### src/rtl/pipe_pkg.sv
// Shared types and defaults for the pipeline stage registers and their counters.
package pipe_pkg;

  localparam int PIPE_WIDTH_DEF = 32;
  localparam int PIPE_CNT_W_DEF = 16;
  localparam logic [PIPE_WIDTH_DEF-1:0] PIPE_FLUSH_VAL_DEF = '0;

  // Default-width stage entry; stages with other widths use the same {valid, data} layout.
  typedef struct packed {
    logic                      valid;
    logic [PIPE_WIDTH_DEF-1:0] data;
  } pipe_entry_t;

endpackage

### src/rtl/pipe_sat_counter.sv
// Saturating up-counter: counts inc cycles, sticks at all-ones, cleared only by rst.
module pipe_sat_counter
  import pipe_pkg::*;
#(
  parameter int CNT_W = PIPE_CNT_W_DEF
) (
  input  logic             clk,
  input  logic             rst,
  input  logic             inc,
  output logic [CNT_W-1:0] count
);

  logic [CNT_W-1:0] count_q;

  always_ff @(posedge clk) begin
    if (rst) begin
      count_q <= '0;
    end else if (inc && (count_q != '1)) begin
      count_q <= count_q + CNT_W'(1);
    end
  end

  assign count = count_q;

endmodule

### src/rtl/pipe_reg_skid.sv
// Pipeline stage register with bubble collapse, optional one-entry skid slot and stall counter.
module pipe_reg_skid
  import pipe_pkg::*;
#(
  parameter int                 WIDTH     = PIPE_WIDTH_DEF,
  parameter int                 LANES     = 1,
  parameter logic [WIDTH-1:0]   FLUSH_VAL = WIDTH'(PIPE_FLUSH_VAL_DEF),
  parameter int                 SKID_EN   = 1,
  parameter int                 CNT_W     = PIPE_CNT_W_DEF
) (
  input  logic                   clk,
  input  logic                   rst,
  input  logic                   enable,
  input  logic                   clrBU,
  input  logic                   in_valid,
  input  logic [WIDTH*LANES-1:0] in_data,
  output logic                   stall_up,
  output logic                   out_valid,
  output logic [WIDTH*LANES-1:0] out_data,
  output logic [CNT_W-1:0]       stall_cnt
);

  localparam int DW = WIDTH * LANES;
  localparam logic [DW-1:0] FLUSH_DATA = {LANES{FLUSH_VAL}};

  typedef struct packed {
    logic          valid;
    logic [DW-1:0] data;
  } entry_t;

  localparam entry_t FLUSH_ENTRY = '{valid: 1'b0, data: FLUSH_DATA};

  entry_t main_q, main_d;
  entry_t skid_q, skid_d;
  entry_t inEntry;
  logic   cntInc;

  assign inEntry = '{valid: in_valid, data: in_data};

  // With a skid slot the upstream stall is registered; without one it follows enable directly.
  assign stall_up = (SKID_EN != 0) ? skid_q.valid : enable;

  always_comb begin
    main_d = main_q;
    skid_d = skid_q;
    if (clrBU) begin
      main_d = FLUSH_ENTRY;
      skid_d = FLUSH_ENTRY;
    end else if (!enable) begin
      if (skid_q.valid) begin
        main_d       = skid_q;
        skid_d.valid = 1'b0;
      end else begin
        main_d = inEntry;
      end
    end else if ((SKID_EN != 0) && !skid_q.valid) begin
      // Held: fill an empty main slot, otherwise park the offered item in the skid slot.
      if (!main_q.valid) begin
        main_d = inEntry;
      end else if (in_valid) begin
        skid_d = inEntry;
      end
    end
    if (SKID_EN == 0) begin
      skid_d = FLUSH_ENTRY;
    end
  end

  always_ff @(posedge clk) begin
    if (rst) begin
      main_q <= FLUSH_ENTRY;
      skid_q <= FLUSH_ENTRY;
    end else begin
      main_q <= main_d;
      skid_q <= skid_d;
    end
  end

  // A flush cycle leaves the stall count untouched.
  assign cntInc = enable & main_q.valid & ~clrBU;

  pipe_sat_counter #(
    .CNT_W(CNT_W)
  ) u_stall_cnt (
    .clk  (clk),
    .rst  (rst),
    .inc  (cntInc),
    .count(stall_cnt)
  );

  assign out_valid = main_q.valid;
  assign out_data  = main_q.data;

endmodule

### config.mk
export PLATFORM = ihp-sg13g2
export DESIGN_NAME = pipe_reg_skid
export DESIGN_NICKNAME = d
export VERILOG_FILES = /design/src/rtl/pipe_pkg.sv /design/src/rtl/pipe_sat_counter.sv /design/src/rtl/pipe_reg_skid.sv
export SDC_FILE = /design/constraint.sdc
export NUM_CORES = 1
export LEC_CHECK = 0
export ABC_CLOCK_PERIOD_IN_PS = 1100
export BUFFER_PORTS_ARGS = -buffer_cell sg13g2_buf_4
export CORE_ASPECT_RATIO = 0.8
export CORE_UTILIZATION = 40
export DETAILED_ROUTE_END_ITERATION = 8
export GPL_ROUTABILITY_DRIVEN = 0
export GPL_TIMING_DRIVEN = 0
export REMOVE_ABC_BUFFERS = 1
export SYNTH_ARGS = -nofsm -noshare
export SYNTH_HDL_FRONTEND = slang
export SYNTH_SLANG_ARGS = --single-unit
### constraint.sdc
create_clock -name clk -period 1.1 [get_ports clk]
set_input_delay 0 -clock clk [delete_from_list [all_inputs] [get_ports clk]]
set_output_delay 0 -clock clk [all_outputs]
set_load 0.01 [all_outputs]
==> results of run 1 <==
-- worst max-delay path, cell delays in order (launching register included) --
cell and delay [ns]:
dfrbpq_2 0.20, nand4_1 0.14, buf_2 0.12, nor4_2 0.16
buf_2 0.15, nand3_1 0.09, a221oi_1 0.15
-- cells in the mapped netlist (3+ instances only) --
library cell	number	area (µm²)
mux2_1	5	90.7
nor3_1	39	354
nor2b_1	7	63.5
o21ai_1	37	336
nor2_1	76	552
or3_1	3	38.1
nand2_1	68	494
nand2b_1	3	27.2
inv_1	6	32.7
dfrbpq_1	82	4020
buf_1	29	210
nand4_1	7	76.2
or2_1	3	27.2
a21oi_1	42	381
nor4_1	5	54.4
-- cells by family after synthesis --
logic type,synth area share [%]
AOI/OAI and AO/OA,10.6
other,0.105
and+or+nand+nor,26.5
DFF,58.0
buffers and inverters,3.51
muxes,1.31
-- registers in the layout, summed over array words and instances, names as in the netlist --
register and flops:
skid_q 32, u_stall_cnt.count 16, out_data 32, stall_up 1, out_valid 1
-- timing repair --
action	CTS	global route
hold endpoints to repair	67	0
hold buffers	35	0
setup buffers	17	21
setup endpoints to repair	67	54
resized for setup	30	33
pin swaps	6	20
-- cells in the final DEF, fill, tap and decap left out, drive strengths merged --
master       instances
nand2b               3
nand3                2
or3                  3
o21ai               37
nor3                40
a221oi               1
nand4                7
inv                 20
buf                178
a21oi               42
nor2                76
nand3b               1
tiehi               82
dlygate4sd3         35
nor4                 7
mux2                 5
and3                 1
or4                  1
dfrbpq              82
nand2               68
or2                  3
nor2b                7
and4                 2
-- layout make-up --
cell class / count / area share [%]
Multi-Input combinational cell: 306 / 25.5
Inverter: 6 / 0.303
Timing Repair Buffer: 196 / 23.5
Clock inverter: 14 / 0.707
Tie cell: 82 / 5.52
Clock buffer: 17 / 6.95
Sequential cell: 82 / 37.5
-- final timing paths --
kind                                              to  cells past startpoint  slack [ns]                         startpoint
hold / removal     u_stall_cnt.count[1]$_SDFFE_PP0P_                      3        0.03                                rst
hold reg to reg              skid_q[13]$_SDFFE_PP0P_                      2        0.30            skid_q[13]$_SDFFE_PP0P_
setup reg to reg  u_stall_cnt.count[14]$_SDFFE_PP0P_                      6       -0.04  u_stall_cnt.count[3]$_SDFFE_PP0P_
setup / recovery  u_stall_cnt.count[14]$_SDFFE_PP0P_                      6       -0.04  u_stall_cnt.count[3]$_SDFFE_PP0P_
-- report_power, final --
part / total, mW / switching [mW] / internal (mW)
Sequential: 4.14 / 0.0243 / 4.11
Clock: 3.22 / 1.01 / 2.21
Combinational: 0.440 / 0.204 / 0.236
Total: 7.79 / 1.23 / 6.56
-- routing by layer --
layer / part of all wire (%) / track usage [%]
Metal3: 41 / 12.3
Metal4: 2.9 / 0.145
Metal2: 56 / 20.3
Metal5: 0 / 0
-- metrics by stage --
stage | setup TNS [ns] | hold WS, ns | worst slack, ns
after floorplan | -15.67 | 0.0527 | -0.239
after global placement | -60.13 | 0.175 | -0.953
after detailed placement | -10.32 | 0.153 | -0.305
after CTS | 0 | 0.00869 | 0.00129
after global routing | -0.550 | 0.0380 | -0.119
final | -0.0942 | 0.0271 | -0.0392
==> impl_metrics.py, run 1 <==
metrics = {
    "synth": {
        "ys_warn_count": 1,
        "ys.flop_type": "dfrbpq_1",
        "synth-seq-cells": 82,
        "synth_cell_types": 24,
        "synth_area_per_cell_um2": 16.3,
        "ys_seq_area_share_pct": 58.0,
        "syn_area_mm2": 0.00692,
        "syn_inst": 424,
    },
    "floorplanning": {
        "die_h_um": 153,
        "ios": 87,
        "initial_utilization_pct": 41.7,
        "die_area_mm2": 0.0278,
        "fp.dieW_um": 182,
        "n_tap_cell": 0,
        "core-area_mm2": 0.0166,
        "rows": 30,
    },
    "final_layout": {
        "utilization_pct": 64.9,
        "n_antenna_cell": 0,
        "finalNonFillerCells": 703,
        "nFillCells": 860,
        "final_nets": 728,
        "synthToLayoutAreaGrowth_pct": 55.7,
        "seq_area_mm2": 0.00404,
        "multi_input_area_mm2": 0.00275,
        "drive_gt1_share_pct": 23.2,
        "design_area_mm2": 0.0108,
    },
    "drt": {
        "dr.pass1.iters": 4,
        "wl_metal4_um": 472,
        "wire_per_inst_um": 23.1,
        "vias_per_cell": 5.21,
        "vias": 3664,
        "wl_metal2_mm": 9.07,
        "first_iter_violations": 159,
        "ant_nets": 0,
        "wl_metal3_mm": 6.69,
        "drcViolationCount": 0,
        "routed_wl_mm": 16.2,
    },
    "place": {
        "port-buffer-count": 86,
        "place_hpwl_mm": 11.5,
        "place_area_mm2": 0.00885,
        "numPlacedInstances": 604,
    },
    "sta": {
        "tightestPinTransition_ns": 0.220,
        "finClkSkew_ns": 0.00442,
        "relSlewSlack_pct": 91.2,
        "rsz0062_at_grt": "true",
        "setup_violations": 3,
        "drv_fanout": 1,
        "max_freq_mhz": 878,
        "setup_slack_ns": -0.0392,
        "period_share_pct": 104,
        "hold_violations": 0,
        "min_period_ns": 1.14,
        "drv_slew": 0,
    },
    "global_route": {
        "grt_pass1_vias": 3787,
        "grt_max_degree": 17,
        "overflow": 0,
        "grt_first_pass_wirelength_mm": 25.3,
        "antenna_found_initial": 0,
        "track_usage_pct": 7.96,
    },
    "power": {
        "p_leak_nw": 441,
        "power_mw": 7.79,
        "ir_drop_v": 0.0319,
        "p_per_area_mw_per_mm2": 723,
    },
    "clocking": {
        "clk_latency_ns": 0.29,
        "cts_tree": "built",
        "htree_levels": 4,
        "clockRootBuffer": "buf_8",
        "clk_pin_slew_ns": 0.03,
        "cts_made_buffers": 17,
        "clockBufferDepth": 2,
        "clock_sinks": 82,
    },
    "outcome": {
        "violations": "fanout limit, setup timing",
        "status": "finished, violations left",
    },
    "setup_path": {
        "crit_path_end_kind": "register",
        "startpoint_type": "register",
        "cp.arrival_ns": 1.29,
        "crit_type": "register to register",
        "cp.required_ns": 1.25,
        "critPathMaxFanout": 5,
    },
    "worst_hold_path": {
        "hp-class": "input port to register",
    },
    "run": {
        "cap_violations": 0,
    },
}
No activity file was read; power rests on OpenSTA's default activity.
==> run 2: changes to the inputs <==
--- a/config.mk
+++ b/config.mk
@@ -7,11 +7,14 @@
 export LEC_CHECK = 0
 export ABC_CLOCK_PERIOD_IN_PS = 1100
 export BUFFER_PORTS_ARGS = -buffer_cell sg13g2_buf_4
+export CELL_PAD_IN_SITES_DETAIL_PLACEMENT = 1
+export CELL_PAD_IN_SITES_GLOBAL_PLACEMENT = 1
 export CORE_ASPECT_RATIO = 0.8
-export CORE_UTILIZATION = 40
+export CORE_UTILIZATION = 39
 export DETAILED_ROUTE_END_ITERATION = 8
 export GPL_ROUTABILITY_DRIVEN = 0
 export GPL_TIMING_DRIVEN = 0
+export PLACE_DENSITY_LB_ADDON = 0.1
 export REMOVE_ABC_BUFFERS = 1
 export SYNTH_ARGS = -nofsm -noshare
 export SYNTH_HDL_FRONTEND = slang
==> run 2 against run 1 <==
Effect of this change:
- the run still ends with fanout limit, setup timing unresolved
- sequential share of layout area rose by 0.055 points
- die area is 2.0% higher
- clock-buffer cell count unchanged
- power is 0.13% higher
- register-to-register slack better by 0.03 ns
- hold slack better by 0.047 ns
- final cell count unchanged
- wire length up 5.4%
- global-route usage rose by 0.18 points
- clock skew is essentially flat
- non-clock buffer count stayed put
- first-iteration DRC count up 3.1%
- largest cell class unchanged
- highest routed layer unchanged
==> impl_metrics.py, run 2 (same netlist as run 1, synthesis figures left out) <==
metrics = {
    "outcome": {
        "status": "finished, violations left",
        "violations": "fanout limit, setup timing",
    },
    "clocking": {
        "clk_latency_ns": 0.29,
        "clk_pin_slew_ns": 0.03,
        "cts_made_buffers": 17,
        "clockBufferDepth": 2,
        "clock_sinks": 82,
        "clockRootBuffer": "buf_8",
        "htree_levels": 4,
        "cts_tree": "built",
    },
    "setup_path": {
        "startpoint": "out_valid$_SDFFE_PP0P_",
        "cp.required_ns": 1.26,
        "reg2reg_depth": 7,
        "cp.arrival_ns": 1.27,
        "crit_end": "u_stall_cnt.count[13]$_SDFFE_PP0P_",
        "ff2ff_setup_slack_ns": -0.007,
        "crit_type": "register to register",
        "reg2reg_from": "out_valid$_SDFFE_PP0P_",
        "reg2reg_to": "u_stall_cnt.count[13]$_SDFFE_PP0P_",
        "critPathMaxFanout": 5,
        "startpoint_type": "register",
        "crit_path_end_kind": "register",
    },
    "floorplanning": {
        "initial_utilization_pct": 39.8,
        "fp.dieW_um": 184,
        "die_h_um": 154,
        "core-area_mm2": 0.0174,
        "n_tap_cell": 0,
        "ios": 87,
        "die_area_mm2": 0.0284,
        "rows": 31,
    },
    "worst_hold_path": {
        "hp-class": "input port to register",
    },
    "power": {
        "p_leak_nw": 423,
        "ir_drop_v": 0.0108,
        "p_per_area_mw_per_mm2": 725,
    },
    "drt": {
        "routed_wl_mm": 17.1,
        "drcViolationCount": 0,
        "first_iter_violations": 164,
        "ant_nets": 0,
        "vias_per_cell": 5.25,
        "dr.pass1.iters": 5,
        "vias": 3692,
        "wire_per_inst_um": 24.3,
    },
    "sta": {
        "setup_slack_ns": -0.00667,
        "tns_ns": -0.00963,
        "finClkSkew_ns": 0.00473,
        "drv_fanout": 1,
        "rsz0062_at_grt": "true",
        "period_share_pct": 101,
        "min_period_ns": 1.11,
        "hold_violations": 0,
        "tightestPinTransition_ns": 0.208,
        "max_freq_mhz": 904,
        "setup_violations": 2,
        "drv_slew": 0,
        "relSlewSlack_pct": 91.7,
    },
    "run": {
        "cap_violations": 0,
    },
    "global_route": {
        "grt_max_degree": 17,
        "overflow": 0,
        "grt_pass1_vias": 3933,
        "grt_first_pass_wirelength_mm": 26.3,
        "track_usage_pct": 8.13,
        "antenna_found_initial": 0,
    },
    "final_layout": {
        "final_common_cell": "buf_4",
        "n_antenna_cell": 0,
        "drive_gt1_share_pct": 23.6,
        "layout_common_cells": "92 x buf_4, 82 x tiehi, 76 x nor2_1",
        "final_nets": 728,
        "synthToLayoutAreaGrowth_pct": 55.5,
    },
    "place": {
        "place_ws_ns": -0.362,
        "port-buffer-count": 86,
        "place_hpwl_mm": 12.1,
    },
}
-- run 2: cell types whose count changed in the layout (fill, tap and decap cells not counted) --
cell | before | now
nor3_2 | 3 | 4
nand2b_1 | 1 | 2
dfrbpq_1 | 67 | 66
buf_2 | 14 | 21
nor4_2 | 7 | 6
nor4_1 | 0 | 1
buf_1 | 47 | 43
buf_8 | 5 | 6
nand2b_2 | 2 | 1
buf_4 | 96 | 92
nand2_2 | 1 | 0
dfrbpq_2 | 15 | 16
nor3_1 | 37 | 36
nand2_1 | 67 | 68
-- run 2: critical path, cell delays in order (launching register included) --
cell      delay, ns
dfrbpq_2       0.21
nand3b_1       0.13
buf_4          0.11
nor4_2         0.14
buf_2          0.14
buf_2          0.10
a21oi_1        0.06
nor3_1         0.10
-- run 2: worst min path at each step --
stage / start / end / cells past startpoint / slack (ns)
6_report: clrBU / out_data[21]$_SDFFE_PP0P_ / 5 / 0.07
5_1_grt: clrBU / out_data[21]$_SDFFE_PP0P_ / 5 / 0.09
4_1_cts: clrBU / out_data[21]$_SDFFE_PP0P_ / 5 / 0.08
3_5_place_dp: in_data[9] / skid_q[9]$_SDFFE_PP0P_ / 3 / 0.18
3_3_place_gp: in_data[22] / skid_q[22]$_SDFFE_PP0P_ / 3 / 0.17
2_1_floorplan: rst / u_stall_cnt.count[0]$_SDFFE_PP0P_ / 1 / 0.05
-- run 2: layout make-up --
| class | instances | area [µm²] |
|---|---|---|
| clock buffer | 17 | 749 |
| clock inverter | 14 | 76.2 |
| fill | 1137 | 6610 |
| inverter | 6 | 32.7 |
| multi-input combinational | 306 | 2740 |
| sequential | 82 | 4050 |
| tie | 82 | 595 |
| timing repair buffer | 196 | 2530 |
-- run 2: power by group --
group          internal, mW  switching (mW)  total [mW]
combinational         0.239           0.207       0.446
clock                  2.21            1.01        3.22
sequential             4.11          0.0244        4.14
-- run 2: repair_timing --
action / CTS / global route
setup endpoints to repair: 48 / 64
endpoints found under the hold margin: 67 / 0
pin swaps: 10 / 12
setup buffers: 13 / 22
gates resized for setup: 29 / 37
hold buffers: 35 / 0
-- run 2: per-stage QoR --
| stage | cell area, µm² | hold WS, ns | power [mW] | std cells | util, % |
|---|---|---|---|---|---|
| finish | 10800 | 0.0738 | 7.80 | 703 | 61.9 |
| detailed placement | 8850 | 0.180 | 4.52 | 604 | 50.9 |
| global placement | 8550 | 0.175 | 4.51 | 562 | 49.2 |
| global route | 10800 | 0.0868 | 8.01 | 703 | 61.9 |
| CTS | 10500 | 0.0754 | 7.85 | 683 | 60.2 |
| floorplan | 7300 | 0.0527 | 4.30 | 476 | - |
-- run 2: metal layers --
| metal | routed length [µm] | global-route usage [%] | vias to the layer above |
|---|---|---|---|
| Metal2 | 9310 | 20.1 | 1692 |
| Metal3 | 7580 | 13.1 | 37 |
| Metal4 | 218 | 0 | 0 |
| Metal5 | 0 | 0 | - |
| Metal1 | - | - | 1963 |
==> run 3: changes to the inputs <==
==> constraint.sdc (replaced) <==
create_clock -name clk -period 1.1 [get_ports clk]
set_input_delay 0.22 -clock clk [delete_from_list [all_inputs] [get_ports clk]]
set_output_delay 0.22 -clock clk [all_outputs]
set_load 0.01 [all_outputs]
==> run 3 against run 2 <==
Effect of this change:
- the run still ends with fanout limit, setup timing unresolved
- combinational power down 17%
- final cell count down 5.3%
- critical path depth unchanged
- power down 1.1%
- hold slack better by 0.027 ns
- clock-buffer cell count unchanged
- highest routed layer unchanged
==> impl_metrics.py, run 3 (same netlist as run 1, synthesis figures left out) <==
metrics = {
    "drt": {
        "wl_metal2_mm": 9.24,
        "wl_metal3_mm": 7.45,
        "routed_wl_mm": 16.9,
        "vias_per_cell": 5.31,
        "wire_per_inst_um": 25.3,
        "drcViolationCount": 0,
        "ant_nets": 0,
        "dr.pass1.iters": 4,
        "first_iter_violations": 130,
        "wl_metal4_um": 168,
        "vias": 3536,
    },
    "place": {
        "place_area_mm2": 0.00885,
        "port-buffer-count": 86,
        "place_hpwl_mm": 12.1,
    },
    "worst_hold_path": {
        "hp-class": "input port to register",
        "hold_depth": 3,
    },
    "power": {
        "switchingPower_mw": 1.22,
        "p_int_mw": 6.50,
        "ir_drop_v": 0.0104,
        "p_seq_share_pct": 53.6,
        "pwr-share-comb_pct": 4.8,
        "p_per_area_mw_per_mm2": 757,
        "p_clk_share_pct": 41.6,
        "p_leak_nw": 448,
        "switching_share_pct": 15.8,
    },
    "setup_path": {
        "startpoint_type": "register",
        "cp.arrival_ns": 1.29,
        "crit_path_end_kind": "register",
        "critPathMaxFanout": 5,
        "reg2reg_depth": 7,
        "crit_type": "register to register",
        "cp.required_ns": 1.26,
    },
    "clocking": {
        "clock_sinks": 82,
        "htree_levels": 4,
        "cts-hold-fix-buffers": 0,
        "clockRootBuffer": "buf_8",
        "cts_tree": "built",
        "clk_latency_ns": 0.29,
        "cts_made_buffers": 17,
        "clockBufferDepth": 2,
        "clk_pin_slew_ns": 0.03,
    },
    "final_layout": {
        "design_area_mm2": 0.0102,
        "multi_input_area_mm2": 0.00273,
        "nFillCells": 1165,
        "synthToLayoutAreaGrowth_pct": 47.3,
        "drive_gt1_share_pct": 25.4,
        "final_common_cell": "buf_4",
        "seq_area_mm2": 0.00405,
        "n_antenna_cell": 0,
        "utilization_pct": 58.7,
        "final_nets": 691,
        "layout_common_cells": "95 x buf_4, 82 x tiehi, 76 x nor2_1",
    },
    "floorplanning": {
        "n_tap_cell": 0,
        "fp.dieW_um": 184,
        "initial_utilization_pct": 39.8,
        "core-area_mm2": 0.0174,
        "die_area_mm2": 0.0284,
        "die_h_um": 154,
        "rows": 31,
        "ios": 87,
    },
    "global_route": {
        "grt_max_degree": 17,
        "antenna_found_initial": 0,
        "grt_pass1_vias": 3769,
        "track_usage_pct": 7.87,
        "overflow": 0,
        "grt_first_pass_wirelength_mm": 25.3,
    },
    "outcome": {
        "status": "finished, violations left",
        "violations": "fanout limit, setup timing",
    },
    "sta": {
        "finClkSkew_ns": 0.00435,
        "setup_slack_ns": -0.0327,
        "max_freq_mhz": 883,
        "rsz0062_at_grt": "true",
        "drv_fanout": 1,
        "tightestPinTransition_ns": 0.206,
        "drv_slew": 0,
        "relSlewSlack_pct": 91.8,
        "hold_violations": 0,
        "setup_violations": 4,
        "period_share_pct": 103,
        "min_period_ns": 1.13,
    },
    "run": {
        "cap_violations": 0,
    },
}
run 3: changes by cell type in the layout (fill, tap and decap cells not counted):
cell | previous run | this run
dlygate4sd3_1 | 35 | 0
buf_1 | 43 | 37
buf_4 | 92 | 95
buf_2 | 21 | 22
nand2b_1 | 2 | 3
nand2b_2 | 1 | 0
run 3: power groups by stage:
stage          clock network [mW]  logic (mW)  registers, mW
2_1_floorplan                   0       0.128           4.17
3_3_place_gp                    0       0.339           4.17
3_5_place_dp                    0       0.347           4.17
4_1_cts                      3.28       0.356           4.14
5_1_grt                      3.38       0.414           4.14
6_report                     3.22       0.369           4.14
run 3: final timing paths:
check | startpoint | slack (ns) | end
worst max-delay path | out_valid$_SDFFE_PP0P_ | -0.03 | u_stall_cnt.count[13]$_SDFFE_PP0P_
worst max register to register | out_valid$_SDFFE_PP0P_ | -0.03 | u_stall_cnt.count[13]$_SDFFE_PP0P_
worst min register to register | skid_q[20]$_SDFFE_PP0P_ | 0.30 | skid_q[20]$_SDFFE_PP0P_
worst min-delay path | in_data[9] | 0.10 | skid_q[9]$_SDFFE_PP0P_
run 3: per-stage QoR:
stage	std cells	hold slack (ns)	total power [mW]	TNS, ns	setup WS (ns)
2_1_floorplan	476	0.273	4.30	-16.46	-0.263
3_3_place_gp	562	0.287	4.51	-69.70	-1.04
3_5_place_dp	604	0.292	4.52	-20.31	-0.506
4_1_cts	648	0.0840	7.77	-0.0223	-0.0143
5_1_grt	666	0.0769	7.94	-0.939	-0.0799
6_report	666	0.101	7.72	-0.0700	-0.0327
run 3: what timing repair did:
item | 4_1_cts | 5_1_grt
pin swaps | 10 | 12
setup buffers | 13 | 20
setup endpoints to repair | 49 | 67
gates resized for setup | 33 | 39
run 3: critical path, stage by stage, from the launching register on:
cell and delay, ns:
dfrbpq_2 0.21, nand3b_1 0.14, buf_4 0.11, nor4_2 0.13
buf_2 0.14, buf_2 0.10, a21oi_1 0.06, nor3_1 0.10
run 3: final cells by class:
class | instances | area share [%]
inverters | 6 | 0.320
repair buffers | 159 | 19.3
clock buffers | 17 | 7.35
flip-flops and latches | 82 | 39.7
tie cells | 82 | 5.84
multi-input cells | 306 | 26.8
clock inverters | 14 | 0.747
run 3: layer usage:
layer	track usage [%]	vias to the layer above	share of wire (%)
Metal4	0	0	1.0
Metal1	-	1888	-
Metal5	0	-	0
Metal3	12.9	29	44
Metal2	19.2	1619	55
